==> config.mk <==
export PLATFORM = ihp-sg13g2
export DESIGN_NAME = time_set_ctrl_flat
export DESIGN_NICKNAME = d
export VERILOG_FILES = /design/src/rtl/clock_pkg.sv /design/src/rtl/time_set_ctrl_if.sv /design/src/rtl/btn_step_gen.sv /design/src/rtl/time_set_ctrl.sv /design/src/flat_wrapper.sv
export SDC_FILE = /design/constraint.sdc
export NUM_CORES = 1
export LEC_CHECK = 0
export ABC_CLOCK_PERIOD_IN_PS = 1500
export BUFFER_PORTS_ARGS = -buffer_cell sg13g2_buf_2
export CORE_MARGIN = 20
export CORE_UTILIZATION = 50
export CTS_CLUSTER_DIAMETER = 200
export DETAILED_ROUTE_END_ITERATION = 8
export PLACE_DENSITY = 0.72
export SYNTH_ARGS = -nofsm -noshare
export SYNTH_HDL_FRONTEND = slang
export SYNTH_SLANG_ARGS = --single-unit
==> constraint.sdc <==
create_clock -name clk_i -period 1.5 [get_ports clk_i]
set_input_delay 0.3 -clock clk_i [delete_from_list [all_inputs] [get_ports clk_i]]
set_output_delay 0.3 -clock clk_i [all_outputs]
set_load 0.03 [all_outputs]
==> src/rtl/clock_pkg.sv <==
// clock_pkg: field encoding, FSM states, limits and wrap helper shared by the time-set logic
package clock_pkg;
  localparam int HRS_W = 5;
  localparam int MIN_W = 6;
  localparam int SEC_W = 6;
  localparam logic [5:0] HRS_MAX = 6'd23;
  localparam logic [5:0] MIN_MAX = 6'd59;
  localparam logic [5:0] SEC_MAX = 6'd59;
  typedef enum logic [1:0] {FIELD_NONE, FIELD_HRS, FIELD_MIN, FIELD_SEC} field_e;
  typedef enum logic [2:0] {IDLE, EDIT_HRS, EDIT_MIN, EDIT_SEC, COMMIT} state_e;
  function automatic logic [5:0] wrap_step(input logic [5:0] v, input logic [5:0] max,
                                           input logic up, input logic dn);
    return up ? (v == max ? 6'd0 : v + 6'd1) : dn ? (v == 6'd0 ? max : v - 6'd1) : v;
  endfunction
endpackage

==> src/rtl/time_set_ctrl_if.sv <==
// time_set_ctrl_if: debounced button inputs plus committed/working time outputs
//   master: drives set_en/btn_*, observes set_*/edit_*/field_o/load_o
//   slave:  the controller side
interface time_set_ctrl_if;
  import clock_pkg::*;
  logic             set_en;
  logic             btn_next;
  logic             btn_inc;
  logic             btn_dec;
  logic [HRS_W-1:0] set_hrs;
  logic [MIN_W-1:0] set_min;
  logic [SEC_W-1:0] set_sec;
  logic [HRS_W-1:0] edit_hrs;
  logic [MIN_W-1:0] edit_min;
  logic [SEC_W-1:0] edit_sec;
  logic [1:0]       field_o;
  logic             load_o;
  modport master (output set_en, btn_next, btn_inc, btn_dec,
                  input  set_hrs, set_min, set_sec, edit_hrs, edit_min, edit_sec, field_o, load_o);
  modport slave  (input  set_en, btn_next, btn_inc, btn_dec,
                  output set_hrs, set_min, set_sec, edit_hrs, edit_min, edit_sec, field_o, load_o);
endinterface

==> src/rtl/btn_step_gen.sv <==
// btn_step_gen: registered rising-edge detect with optional hold-to-repeat, one-cycle step_o
//   clk_i, reset_i (async active-low), btn_i debounced level, step_o step pulse (combinational
//   from btn_i so the press acts on the same clock edge that samples it)
//   TIME_SET_AUTO_REPEAT_EN: adds HOLD_CYC/RPT_CYC repeat counter, enabled per instance by RPT_EN
module btn_step_gen
`ifdef TIME_SET_AUTO_REPEAT_EN
  #(parameter int HOLD_CYC = 500, parameter int RPT_CYC = 100, parameter bit RPT_EN = 1'b0)
`endif
  (input  logic clk_i,
   input  logic reset_i,
   input  logic btn_i,
   output logic step_o);
  logic btn_q;
`ifdef TIME_SET_AUTO_REPEAT_EN
  localparam int CW = $clog2((HOLD_CYC > RPT_CYC ? HOLD_CYC : RPT_CYC) + 1);
  logic [CW-1:0] cnt_q, cnt_d;
  logic          rpt;
  // cnt_q holds the cycles left until the next repeat step while the button stays held
  always_comb begin
    rpt    = RPT_EN && btn_i && btn_q && cnt_q == '0;
    cnt_d  = (!RPT_EN || !btn_i) ? '0 : !btn_q ? CW'(HOLD_CYC - 1) : rpt ? CW'(RPT_CYC - 1) : cnt_q - CW'(1);
    step_o = (btn_i & ~btn_q) | rpt;
  end
  always_ff @(posedge clk_i or negedge reset_i)
    if (!reset_i) begin
      btn_q <= 1'b0;
      cnt_q <= '0;
    end else begin
      btn_q <= btn_i;
      cnt_q <= cnt_d;
    end
`else
  assign step_o = btn_i & ~btn_q;
  always_ff @(posedge clk_i or negedge reset_i)
    if (!reset_i) btn_q <= 1'b0;
    else btn_q <= btn_i;
`endif
endmodule

==> src/rtl/time_set_ctrl.sv <==
// time_set_ctrl: button-driven hours/minutes/seconds entry feeding the clock blocks' presets
//   clk_i 1 kHz clock, reset_i async active-low, bus (slave): set_en/btn_next/btn_inc/btn_dec in,
//   set_* committed time, edit_* working time, field_o edited field, load_o commit pulse
//   TIME_SET_AUTO_REPEAT_EN: hold inc/dec to auto-repeat after HOLD_CYC, then every RPT_CYC
module time_set_ctrl
  import clock_pkg::*;
  #(parameter int RST_HRS  = 17,
    parameter int RST_MIN  = 35,
    parameter int RST_SEC  = 42,
    parameter int HOLD_CYC = 500,
    parameter int RPT_CYC  = 100)
  (input  logic              clk_i,
   input  logic              reset_i,
   time_set_ctrl_if.slave    bus);
  if (RST_HRS > 23 || RST_MIN > 59 || RST_SEC > 59 || HOLD_CYC < 1 || RPT_CYC < 1) begin : g_bad_param
    $error("time_set_ctrl: parameter out of range");
  end
  logic en_rise, nx_rise, inc_step, dec_step, up, dn;
  state_e           state_q, state_d;
  field_e           field_q, field_d;
  logic             load_q, load_d;
  logic [HRS_W-1:0] set_hrs_q, set_hrs_d, edit_hrs_q, edit_hrs_d, hrs_step;
  logic [MIN_W-1:0] set_min_q, set_min_d, edit_min_q, edit_min_d, min_step;
  logic [SEC_W-1:0] set_sec_q, set_sec_d, edit_sec_q, edit_sec_d, sec_step;
  btn_step_gen u_set  (.clk_i(clk_i), .reset_i(reset_i), .btn_i(bus.set_en),   .step_o(en_rise));
  btn_step_gen u_next (.clk_i(clk_i), .reset_i(reset_i), .btn_i(bus.btn_next), .step_o(nx_rise));
`ifdef TIME_SET_AUTO_REPEAT_EN
  btn_step_gen #(.HOLD_CYC(HOLD_CYC), .RPT_CYC(RPT_CYC), .RPT_EN(1'b1))
    u_inc (.clk_i(clk_i), .reset_i(reset_i), .btn_i(bus.btn_inc), .step_o(inc_step));
  btn_step_gen #(.HOLD_CYC(HOLD_CYC), .RPT_CYC(RPT_CYC), .RPT_EN(1'b1))
    u_dec (.clk_i(clk_i), .reset_i(reset_i), .btn_i(bus.btn_dec), .step_o(dec_step));
`else
  btn_step_gen u_inc (.clk_i(clk_i), .reset_i(reset_i), .btn_i(bus.btn_inc), .step_o(inc_step));
  btn_step_gen u_dec (.clk_i(clk_i), .reset_i(reset_i), .btn_i(bus.btn_dec), .step_o(dec_step));
`endif
  assign up       = inc_step & ~dec_step;
  assign dn       = dec_step & ~inc_step;
  assign hrs_step = HRS_W'(wrap_step(6'(edit_hrs_q), HRS_MAX, up, dn));
  assign min_step = wrap_step(edit_min_q, MIN_MAX, up, dn);
  assign sec_step = wrap_step(edit_sec_q, SEC_MAX, up, dn);
  always_comb begin
    state_d    = state_q;
    load_d     = 1'b0;
    set_hrs_d  = set_hrs_q;
    set_min_d  = set_min_q;
    set_sec_d  = set_sec_q;
    edit_hrs_d = edit_hrs_q;
    edit_min_d = edit_min_q;
    edit_sec_d = edit_sec_q;
    case (state_q)
      IDLE: if (en_rise) begin
        state_d    = EDIT_HRS;
        edit_hrs_d = set_hrs_q;
        edit_min_d = set_min_q;
        edit_sec_d = set_sec_q;
      end
      EDIT_HRS, EDIT_MIN, EDIT_SEC: if (!bus.set_en) begin
        state_d    = IDLE;
        edit_hrs_d = set_hrs_q;
        edit_min_d = set_min_q;
        edit_sec_d = set_sec_q;
      end else begin
        edit_hrs_d = state_q == EDIT_HRS ? hrs_step : edit_hrs_q;
        edit_min_d = state_q == EDIT_MIN ? min_step : edit_min_q;
        edit_sec_d = state_q == EDIT_SEC ? sec_step : edit_sec_q;
        if (nx_rise) begin
          state_d = state_q == EDIT_HRS ? EDIT_MIN : state_q == EDIT_MIN ? EDIT_SEC : COMMIT;
          // commit while entering COMMIT so set_* and load_o appear together in the COMMIT cycle
          if (state_q == EDIT_SEC) begin
            set_hrs_d = edit_hrs_d;
            set_min_d = edit_min_d;
            set_sec_d = edit_sec_d;
            load_d    = 1'b1;
          end
        end
      end
      default: state_d = IDLE;
    endcase
    field_d = state_d == EDIT_HRS ? FIELD_HRS : state_d == EDIT_MIN ? FIELD_MIN :
              state_d == EDIT_SEC ? FIELD_SEC : FIELD_NONE;
  end
  always_ff @(posedge clk_i or negedge reset_i)
    if (!reset_i) begin
      state_q    <= IDLE;
      field_q    <= FIELD_NONE;
      load_q     <= 1'b0;
      set_hrs_q  <= HRS_W'(RST_HRS);
      set_min_q  <= MIN_W'(RST_MIN);
      set_sec_q  <= SEC_W'(RST_SEC);
      edit_hrs_q <= HRS_W'(RST_HRS);
      edit_min_q <= MIN_W'(RST_MIN);
      edit_sec_q <= SEC_W'(RST_SEC);
    end else begin
      state_q    <= state_d;
      field_q    <= field_d;
      load_q     <= load_d;
      set_hrs_q  <= set_hrs_d;
      set_min_q  <= set_min_d;
      set_sec_q  <= set_sec_d;
      edit_hrs_q <= edit_hrs_d;
      edit_min_q <= edit_min_d;
      edit_sec_q <= edit_sec_d;
    end
  assign bus.set_hrs  = set_hrs_q;
  assign bus.set_min  = set_min_q;
  assign bus.set_sec  = set_sec_q;
  assign bus.edit_hrs = edit_hrs_q;
  assign bus.edit_min = edit_min_q;
  assign bus.edit_sec = edit_sec_q;
  assign bus.field_o  = field_q;
  assign bus.load_o   = load_q;
endmodule

==> src/flat_wrapper.sv <==
// flat-port wrapper written by rule: the top's interface ports become plain ports
module time_set_ctrl_flat import clock_pkg::*;
#(parameter int RST_HRS  = 17,
    parameter int RST_MIN  = 35,
    parameter int RST_SEC  = 42,
    parameter int HOLD_CYC = 500,
    parameter int RPT_CYC  = 100)
  (clk_i, reset_i, bus_set_en, bus_btn_next, bus_btn_inc, bus_btn_dec, bus_set_hrs, bus_set_min, bus_set_sec, bus_edit_hrs, bus_edit_min, bus_edit_sec, bus_field_o, bus_load_o);
  time_set_ctrl_if bus_i ();
  input  logic clk_i;
  input  logic reset_i;
  input wire logic [$bits(bus_i.set_en)-1:0] bus_set_en;
  input wire logic [$bits(bus_i.btn_next)-1:0] bus_btn_next;
  input wire logic [$bits(bus_i.btn_inc)-1:0] bus_btn_inc;
  input wire logic [$bits(bus_i.btn_dec)-1:0] bus_btn_dec;
  output wire logic [$bits(bus_i.set_hrs)-1:0] bus_set_hrs;
  output wire logic [$bits(bus_i.set_min)-1:0] bus_set_min;
  output wire logic [$bits(bus_i.set_sec)-1:0] bus_set_sec;
  output wire logic [$bits(bus_i.edit_hrs)-1:0] bus_edit_hrs;
  output wire logic [$bits(bus_i.edit_min)-1:0] bus_edit_min;
  output wire logic [$bits(bus_i.edit_sec)-1:0] bus_edit_sec;
  output wire logic [$bits(bus_i.field_o)-1:0] bus_field_o;
  output wire logic [$bits(bus_i.load_o)-1:0] bus_load_o;
  assign bus_i.set_en = bus_set_en;
  assign bus_i.btn_next = bus_btn_next;
  assign bus_i.btn_inc = bus_btn_inc;
  assign bus_i.btn_dec = bus_btn_dec;
  assign bus_set_hrs = bus_i.set_hrs;
  assign bus_set_min = bus_i.set_min;
  assign bus_set_sec = bus_i.set_sec;
  assign bus_edit_hrs = bus_i.edit_hrs;
  assign bus_edit_min = bus_i.edit_min;
  assign bus_edit_sec = bus_i.edit_sec;
  assign bus_field_o = bus_i.field_o;
  assign bus_load_o = bus_i.load_o;
  time_set_ctrl #(.RST_HRS(RST_HRS), .RST_MIN(RST_MIN), .RST_SEC(RST_SEC), .HOLD_CYC(HOLD_CYC), .RPT_CYC(RPT_CYC)) u_core (.clk_i(clk_i), .reset_i(reset_i), .bus(bus_i));
endmodule
==> impl_metrics.csv, run 1 <==
group,metric,value,unit
outcome,status,"completed",
yosys,netlist_top_cells_area,"dfrbpq_1, o21ai_1, nand2_1, mux2_1, a22oi_1",
critical_path,start_kind,"flip-flop",
cells_and_area,num_antenna_cells,0,
floorplanning,fp.dieH,138,um
critical_path,startpoint,"u_core.bus.field_o[1]",
global_route,antenna_found_initial,0,
sta,drv_fanout,0,
yosys,avgSynthCellArea,15.2,um2
clock_tree,path_clk_slew,0.05,ns
global_route,grt-ovfl-total,0,
power_and_ir_drop,power_density,522,nW/um2
clock_tree,ctsLongestPathBuffers,2,
critical_path,critPathBufInv,1,
floorplanning,taps,0,
critical_path,r2r-end,"u_core.bus.edit_min[4]",
critical_path,critPathCapture,"u_core.bus.edit_min[4]",
yosys,synth_cell_type_count,33,
floorplanning,start_util,0.517,
floorplanning,io_pins,43,
yosys,yosysTopAreaCell,"dfrbpq_1",
route,via_count,2520,
route,drt-total-wl,9.80,mm
sta,hold_violations,0,
clock_tree,clock-root-buffer,"buf_4",
critical_path,cp_slowest_cell,"nor2_1",
clock_tree,htreeDepth,3,
sta,tightest_slew,0.304,ns
yosys,synth.cell_area,4760,um2
critical_path,cp_max_fo,8,
place,pre_cts_ws,0.134,ns
sta,min_period_over_period,0.851,
yosys,yosysWarnings,1,
clock_tree,clock_sinks,41,
power_and_ir_drop,p_leak,259,nW
critical_path,arrival,1.39,ns
critical_path,reg2reg_slack,0.22,ns
route,viasPerCell,6.46,
critical_path,cpPeakStageDelay,0.28,ns
global_route,grt_pass1_wl,15.7,mm
cells_and_area,final_common_cell,"buf_2",
clock_tree,holdBufCountCts,0,
place,dp_hpwl,7.61,mm
cells_and_area,areaGrowthSynthToFinish,12.5,%
route,first_iter_violations,227,
critical_path,required,1.62,ns
sta,min_period,1.28,ns
sta,tns,0,ns
place,place_congestion,0.498,
sta,fmaxAchievable,784,MHz
yosys,synth_nets,320,
sta,drv_slew,0,
sta,slew_headroom,0.879,
clock_tree,cts-buffers-inserted,9,
global_route,grt_max_degree,9,
yosys,synth_seq_cells,41,
critical_path,crit_cells,6,
route,drtAntennaViolNets,0,
sta,finalClockSkew,0.00737,ns
clock_tree,clk_latency,0.24,ns
yosys,synthFlopType,"dfrbpq_1",
critical_path,rr_worst_depth,6,
critical_path,endpoint_kind,"flip-flop",
cells_and_area,num-nets-final,391,
yosys,syn_inst,314,
floorplanning,rows,25,
critical_path,reg2reg_from,"u_core.bus.field_o[1]",
cells_and_area,fillers,534,
critical_path,crit_type,"flip-flop to flip-flop",
critical_path,crit_family,"simple AND/OR/NAND/NOR gates",
cells_and_area,drive_gt1_frac,0.192,
clock_tree,cts_tree,"built",
yosys,synth-seq-area-share,0.422,
job,maxCapViolCount,0,
route,dr.pass1.iters,4,
power_and_ir_drop,ir_drop,0.00598,V
sta,fin_ws,0.224,ns
floorplanning,die_area,18900,um2
global_route,grt.total_usage,0.0728,
global_route,grt_pass1_vias,2504,
floorplanning,core,9210,um2
sta,rsz0062_at_grt,"false",
clock_tree,postCtsResizedCells,0,
place,io_buffers,42,
sta,setup_violations,0,
route,drc_errors,0,
yosys,synth_top_area_frac,0.422,
critical_path,crit_chain,"nand2b_1 > nor2_1 > buf_1 > nand3_1 > nand4_1 > nand4_1",
clock_tree,cts_setup_buffers,0,
critical_path,cp_common_cell,"nand4_1",
cells_and_area,final_cell_mix,"buf_2, dfrbpq_1, o21ai_1, nand2_1, buf_1",
min_path,hold_class,"primary input to flip-flop",
floorplanning,die_w,138,um
route,wl_per_cell,25.1,um
## cell usage after synthesis (all sizes together), types with 8 or more instances
master,count
nor2,21
nand2,34
nand2b,13
o21ai,36
nand3,14
nand4,11
dfrbpq,41
mux2,11
nor4,11
nor2b,8
a21oi,16
buf,21
nor3,13
inv,22
a22oi,16
## metal layers
metal,share of wire,wire length [um],vias up,track usage
Metal1,-,-,1290,-
Metal2,0.53,5180,1167,0.191
Metal3,0.44,4300,63,0.109
Metal4,0.033,326,0,0.000981
Metal5,0,0,-,0
## through the flow
stage	instances	instance area (um2)	hold WS (ns)	util	power, mW
2_1_floorplan	314	4760	0.263	-	2.11
3_3_place_gp	374	5190	0.272	0.564	2.31
3_5_place_dp	374	5190	0.277	0.564	2.32
4_1_cts	390	5360	0.145	0.582	2.81
5_1_grt	390	5360	0.127	0.582	2.91
6_report	390	5360	0.154	0.582	2.79
## state kept, by name (all words and copies together), names as in the netlist
signal               count
u_core.bus.edit_hrs      5
u_core.bus.edit_min      6
u_core.bus.edit_sec      6
u_core.bus.field_o       1
u_core.bus.load_o        1
u_core.bus.set_hrs       5
u_core.bus.set_min       6
u_core.bus.set_sec       6
u_core.state_q           1
u_core.u_dec.btn_q       1
u_core.u_inc.btn_q       1
u_core.u_next.btn_q      1
u_core.u_set.btn_q       1
## where the power goes
part	switching [mW]	internal, mW
Clock	0.263	0.234
Combinational	0.363	0.202
Sequential	0.0939	1.64
## worst min path at each step
stage	startpoint	to	slack [ns]	cells past startpoint
final	bus_btn_next	u_core.u_next.btn_q	0.15	1
after CTS	bus_btn_next	u_core.u_next.btn_q	0.14	1
after global placement	u_core.bus.set_hrs[4]	u_core.bus.set_hrs[4]	0.27	2
after global routing	bus_btn_next	u_core.u_next.btn_q	0.13	1
after floorplan	u_core.bus.set_hrs[4]	u_core.bus.set_hrs[4]	0.26	2
after detailed placement	u_core.bus.set_min[5]	u_core.bus.set_min[5]	0.28	2
## layout make-up
type | instances | area (um2) | area share
multi-input cells | 230 | 2360 | 0.440
repair buffers | 81 | 706 | 0.132
flip-flops and latches | 41 | 2010 | 0.375
clock inverters | 7 | 38.1 | 0.00711
inverters | 22 | 120 | 0.0224
clock buffers | 9 | 131 | 0.0244
## cell families (layout without fill, tap and decap cells)
kind of cell	count (synthesis)	after routing	share of synthesized area
buf+inv	43	119	0.0838
simple gates	141	141	0.289
mux	11	11	0.0419
flops	41	41	0.422
xor+xnor	3	3	0.00914
compound gates	75	75	0.155
Note: power is estimated with default switching activity, not from simulation.
==> inputs of run 2 (changes only) <==
--- a/config.mk
+++ b/config.mk
@@ -7,7 +7,8 @@
 export LEC_CHECK = 0
 export ABC_CLOCK_PERIOD_IN_PS = 1500
 export BUFFER_PORTS_ARGS = -buffer_cell sg13g2_buf_2
-export CORE_MARGIN = 20
+export CAP_MARGIN = 0
+export CORE_MARGIN = 24
 export CORE_UTILIZATION = 50
 export CTS_CLUSTER_DIAMETER = 200
 export DETAILED_ROUTE_END_ITERATION = 8
==> impl_metrics.csv, run 2 (synthesis results as in run 1) <==
group,metric,value,unit
sta,hold_violations,0,
floorplanning,core,9210,um2
power_and_ir_drop,power_density,521,nW/um2
place,dp_hpwl,7.65,mm
cells_and_area,ff_latch_area,2010,um2
floorplanning,taps,0,
clock_tree,clk_latency,0.22,ns
critical_path,endpoint_kind,"flip-flop",
floorplanning,start_util,0.517,
floorplanning,io_pins,43,
power_and_ir_drop,p_total,2.77,mW
global_route,use_metal4,0,
sta,drv_slew,0,
critical_path,crit_type,"flip-flop to flip-flop",
route,via_count,2474,
power_and_ir_drop,p_sw,0.708,mW
global_route,metal2_usage,0.159,
floorplanning,die_w,146,um
sta,finalClockSkew,0.00506,ns
cells_and_area,fillers,543,
power_and_ir_drop,p_leak,260,nW
clock_tree,postCtsResizedCells,0,
route,drc_errors,0,
sta,setup_violations,0,
outcome,status,"completed",
route,dr.pass1.iters,4,
clock_tree,ctsLongestPathBuffers,2,
place,place_congestion,0.481,
min_path,holdPathStages,1,
min_path,hold_class,"primary input to flip-flop",
cells_and_area,areaGrowthSynthToFinish,11.7,%
clock_tree,cts_tree,"built",
critical_path,cp_max_fo,8,
sta,min_period,1.28,ns
clock_tree,path_clk_slew,0.05,ns
cells_and_area,final_cell_mix,"buf_2, dfrbpq_1, o21ai_1, nand2_1, buf_1",
sta,tns,0,ns
global_route,grt_pass1_vias,2534,
clock_tree,clock-root-buffer,"buf_4",
route,drtAntennaViolNets,0,
power_and_ir_drop,pwr-share-seq,0.623,
global_route,grt-ovfl-total,0,
route,first_iter_violations,194,
global_route,grt_pass1_wl,15.6,mm
critical_path,rr_worst_depth,6,
clock_tree,holdBufCountCts,0,
clock_tree,htreeDepth,3,
power_and_ir_drop,p_int,2.07,mW
power_and_ir_drop,power.share.clock,0.178,
sta,slew_headroom,0.875,
cells_and_area,num-nets-final,390,
clock_tree,cts-buffers-inserted,9,
sta,tightest_slew,0.313,ns
sta,drv_fanout,0,
global_route,antenna_found_initial,0,
global_route,metal3_usage,0.101,
floorplanning,die_area,21200,um2
floorplanning,fp.dieH,146,um
cells_and_area,drive_gt1_frac,0.188,
power_and_ir_drop,swShare,0.255,
clock_tree,cts_setup_buffers,0,
critical_path,arrival,1.38,ns
route,viasPerCell,6.36,
power_and_ir_drop,ir_drop,0.00640,V
job,maxCapViolCount,0,
route,drt-total-wl,9.66,mm
global_route,grt-busiest-layer,"Metal2",
sta,rsz0062_at_grt,"false",
sta,min_period_over_period,0.854,
clock_tree,clock_sinks,41,
critical_path,required,1.60,ns
global_route,grt_max_degree,9,
cells_and_area,num_antenna_cells,0,
cells_and_area,multi_input_area,2360,um2
place,io_buffers,42,
cells_and_area,final_common_cell,"buf_2",
route,wl_per_cell,24.8,um
global_route,grt.total_usage,0.0632,
power_and_ir_drop,comb_power_share,0.199,
floorplanning,rows,25,
critical_path,start_kind,"flip-flop",
sta,fmaxAchievable,780,MHz
run 2: power groups by stage:
stage | clock [mW] | sequential (mW) | combinational, mW
floorplan | 0 | 1.77 | 0.347
global placement | 0 | 1.75 | 0.552
detailed placement | 0 | 1.75 | 0.558
CTS | 0.512 | 1.73 | 0.560
global route | 0.565 | 1.74 | 0.610
finish | 0.493 | 1.73 | 0.553
run 2: through the flow:
step | setup WS, ns | instance area, um2 | cells | hold slack [ns] | utilization
finish | 0.218 | 5320 | 389 | 0.166 | 0.578
global route | 0.0716 | 5320 | 389 | 0.133 | 0.578
CTS | 0.197 | 5320 | 389 | 0.153 | 0.578
detailed placement | 0.112 | 5150 | 373 | 0.277 | 0.560
global placement | 0.136 | 5150 | 373 | 0.272 | 0.560
floorplan | 0.392 | 4760 | 314 | 0.263 | -
run 2: final timing paths:
check / startpoint / slack, ns / endpoint
worst max-delay path: u_core.bus.field_o[1] / 0.22 / u_core.bus.set_hrs[0]
worst min-delay path: bus_btn_next / 0.17 / u_core.u_next.btn_q
worst max register to register: u_core.bus.field_o[1] / 0.22 / u_core.bus.set_hrs[0]
worst min register to register: u_core.bus.set_sec[5] / 0.29 / u_core.bus.set_sec[5]
max in group asynchronous: reset_i / 0.84 / u_core.bus.set_sec[0]
min in group asynchronous: reset_i / 0.28 / u_core.bus.set_hrs[2]
run 2: critical path, cell delays in order, from the launching register on:
cell      delay, ns
dfrbpq_1       0.22
buf_1          0.19
nand2b_1       0.15
nand4_1        0.17
buf_1          0.18
buf_2          0.14
o21ai_1        0.10
run 2: cell type report:
type,instances,area share
repair buffers,80,0.126
multi-input cells,230,0.443
clock inverters,7,0.00716
flip-flops and latches,41,0.377
clock buffers,9,0.0245
inverters,22,0.0225
run 2: per-layer routing:
metal | vias up | routed length [um]
Metal1 | 1284 | -
Metal2 | 1142 | 5030
Metal3 | 48 | 4330
Metal4 | 0 | 299
Metal5 | - | 0
==> inputs of run 3 (changes only) <==
--- a/config.mk
+++ b/config.mk
@@ -5,7 +5,7 @@
 export SDC_FILE = /design/constraint.sdc
 export NUM_CORES = 1
 export LEC_CHECK = 0
-export ABC_CLOCK_PERIOD_IN_PS = 1500
+export ABC_CLOCK_PERIOD_IN_PS = 1350
 export BUFFER_PORTS_ARGS = -buffer_cell sg13g2_buf_2
 export CAP_MARGIN = 0
 export CORE_MARGIN = 24
==> constraint.sdc (replaced) <==
create_clock -name clk_i -period 1.35 [get_ports clk_i]
set_input_delay 0.27 -clock clk_i [delete_from_list [all_inputs] [get_ports clk_i]]
set_output_delay 0.27 -clock clk_i [all_outputs]
set_load 0.03 [all_outputs]
==> impl_metrics.csv, run 3 (synthesis results as in run 1) <==
group,metric,value,unit
route,drtAntennaViolNets,0,
cells_and_area,final_cell_mix,"buf_2, buf_1, dfrbpq_1, o21ai_1, nand2_1",
floorplanning,fp.dieH,146,um
sta,tightest_slew,0.255,ns
clock_tree,cts_tree,"built",
sta,tns,0,ns
global_route,grt-ovfl-total,0,
cells_and_area,drive_gt1_frac,0.194,
critical_path,rr_worst_depth,6,
floorplanning,rows,25,
critical_path,start_kind,"flip-flop",
sta,drv_fanout,0,
critical_path,r2r-end,"u_core.bus.set_sec[5]",
clock_tree,clk_latency,0.23,ns
cells_and_area,final_common_cell,"buf_2",
clock_tree,cts-buffers-inserted,9,
route,wl_per_cell,24.6,um
power_and_ir_drop,ir_drop,0.00455,V
floorplanning,io_pins,43,
cells_and_area,areaGrowthSynthToFinish,14.5,%
global_route,grt_pass1_vias,2495,
critical_path,endpoint_kind,"flip-flop",
place,place_area,5270,um2
cells_and_area,num-nets-final,404,
min_path,holdPathStages,1,
clock_tree,ctsLongestPathBuffers,2,
sta,min_period,1.22,ns
power_and_ir_drop,power.share.clock,0.177,
min_path,hold_end,"u_core.u_next.btn_q",
clock_tree,clock-root-buffer,"buf_4",
floorplanning,taps,0,
critical_path,crit_type,"flip-flop to flip-flop",
route,via_count,2534,
critical_path,cp_max_fo,8,
route,dr.pass1.iters,4,
route,first_iter_violations,164,
floorplanning,core,9210,um2
min_path,hold_class,"primary input to flip-flop",
min_path,worstHoldStart,"bus_btn_next",
place,io_buffers,42,
sta,finalClockSkew,0.00442,ns
sta,fmaxAchievable,823,MHz
critical_path,reg2reg_slack,0.13,ns
power_and_ir_drop,power_density,569,nW/um2
floorplanning,die_area,21200,um2
power_and_ir_drop,pwr-share-seq,0.617,
sta,fin_hold_ws,0.136,ns
route,drc_errors,0,
sta,fin_ws,0.134,ns
job,maxCapViolCount,0,
critical_path,arrival,1.31,ns
sta,min_period_over_period,0.901,
outcome,status,"completed",
clock_tree,cts_setup_buffers,0,
global_route,antenna_found_initial,0,
clock_tree,path_clk_slew,0.04,ns
power_and_ir_drop,p_leak,257,nW
power_and_ir_drop,swShare,0.256,
sta,slew_headroom,0.898,
cells_and_area,num_antenna_cells,0,
power_and_ir_drop,comb_power_share,0.206,
place,pre_cts_ws,0.0536,ns
place,dp_hpwl,7.85,mm
sta,hold_violations,0,
power_and_ir_drop,p_int,2.31,mW
global_route,grt.total_usage,0.0646,
clock_tree,htreeDepth,3,
global_route,grt_pass1_wl,15.9,mm
critical_path,reg2reg_from,"u_core.bus.load_o",
cells_and_area,fin_area,5450,um2
power_and_ir_drop,p_sw,0.796,mW
sta,rsz0062_at_grt,"false",
floorplanning,die_w,146,um
sta,drv_slew,0,
cells_and_area,fin_util,0.592,
sta,setup_violations,0,
critical_path,required,1.44,ns
global_route,grt_max_degree,9,
floorplanning,start_util,0.517,
clock_tree,clock_sinks,41,
route,viasPerCell,6.29,
place,place_congestion,0.481,
route,drt-total-wl,9.89,mm
run 3: how the worst max path moves through the flow:
stage          cells after the start               from               endpoint
2_1_floorplan                      7  u_core.state_q[0]  u_core.bus.set_hrs[2]
3_3_place_gp                       7         bus_set_en  u_core.bus.set_hrs[4]
3_5_place_dp                       7         bus_set_en  u_core.bus.set_hrs[4]
4_1_cts                            7  u_core.state_q[0]  u_core.bus.set_min[0]
5_1_grt                            6  u_core.bus.load_o  u_core.bus.set_hrs[4]
6_report                           6  u_core.bus.load_o  u_core.bus.set_sec[5]
run 3: power groups by stage:
stage	clock, mW	combinational, mW	sequential (mW)
final	0.551	0.639	1.92
after global routing	0.619	0.706	1.93
after CTS	0.565	0.644	1.92
after detailed placement	0	0.641	1.94
after global placement	0	0.633	1.93
after floorplan	0	0.386	1.96
run 3: area by class of cell:
type / instances / area, um2
Sequential cell: 41 / 2010
Multi-Input combinational cell: 230 / 2370
Timing Repair Buffer: 94 / 787
Clock inverter: 7 / 38.1
Inverter: 22 / 120
Fill cell: 514 / 3750
Clock buffer: 9 / 131
run 3: worst max-delay path: stages, from the launching register on:
cell      delay, ns
dfrbpq_1       0.25
nand2b_2       0.14
or2_1          0.08
nand4_1        0.17
buf_1          0.17
buf_2          0.15
o21ai_1        0.12
run 3: timing repair:
action / CTS / global route
gates resized for setup: 0 / 4
endpoints found under the setup margin: 0 / 14
hold buffers: 0 / 0
run 3: through the flow:
step	cells	power, mW
5_1_grt	403	3.25
2_1_floorplan	314	2.35
3_3_place_gp	387	2.57
4_1_cts	403	3.12
3_5_place_dp	387	2.58
6_report	403	3.11
run 3: metal layers:
metal	share of wire	global-route usage	vias up	wire, um
Metal5	0.0033	0	-	33
Metal4	0.040	0.00150	3	400
Metal3	0.43	0.0976	62	4230
Metal2	0.53	0.167	1155	5230
Metal1	-	-	1314	-
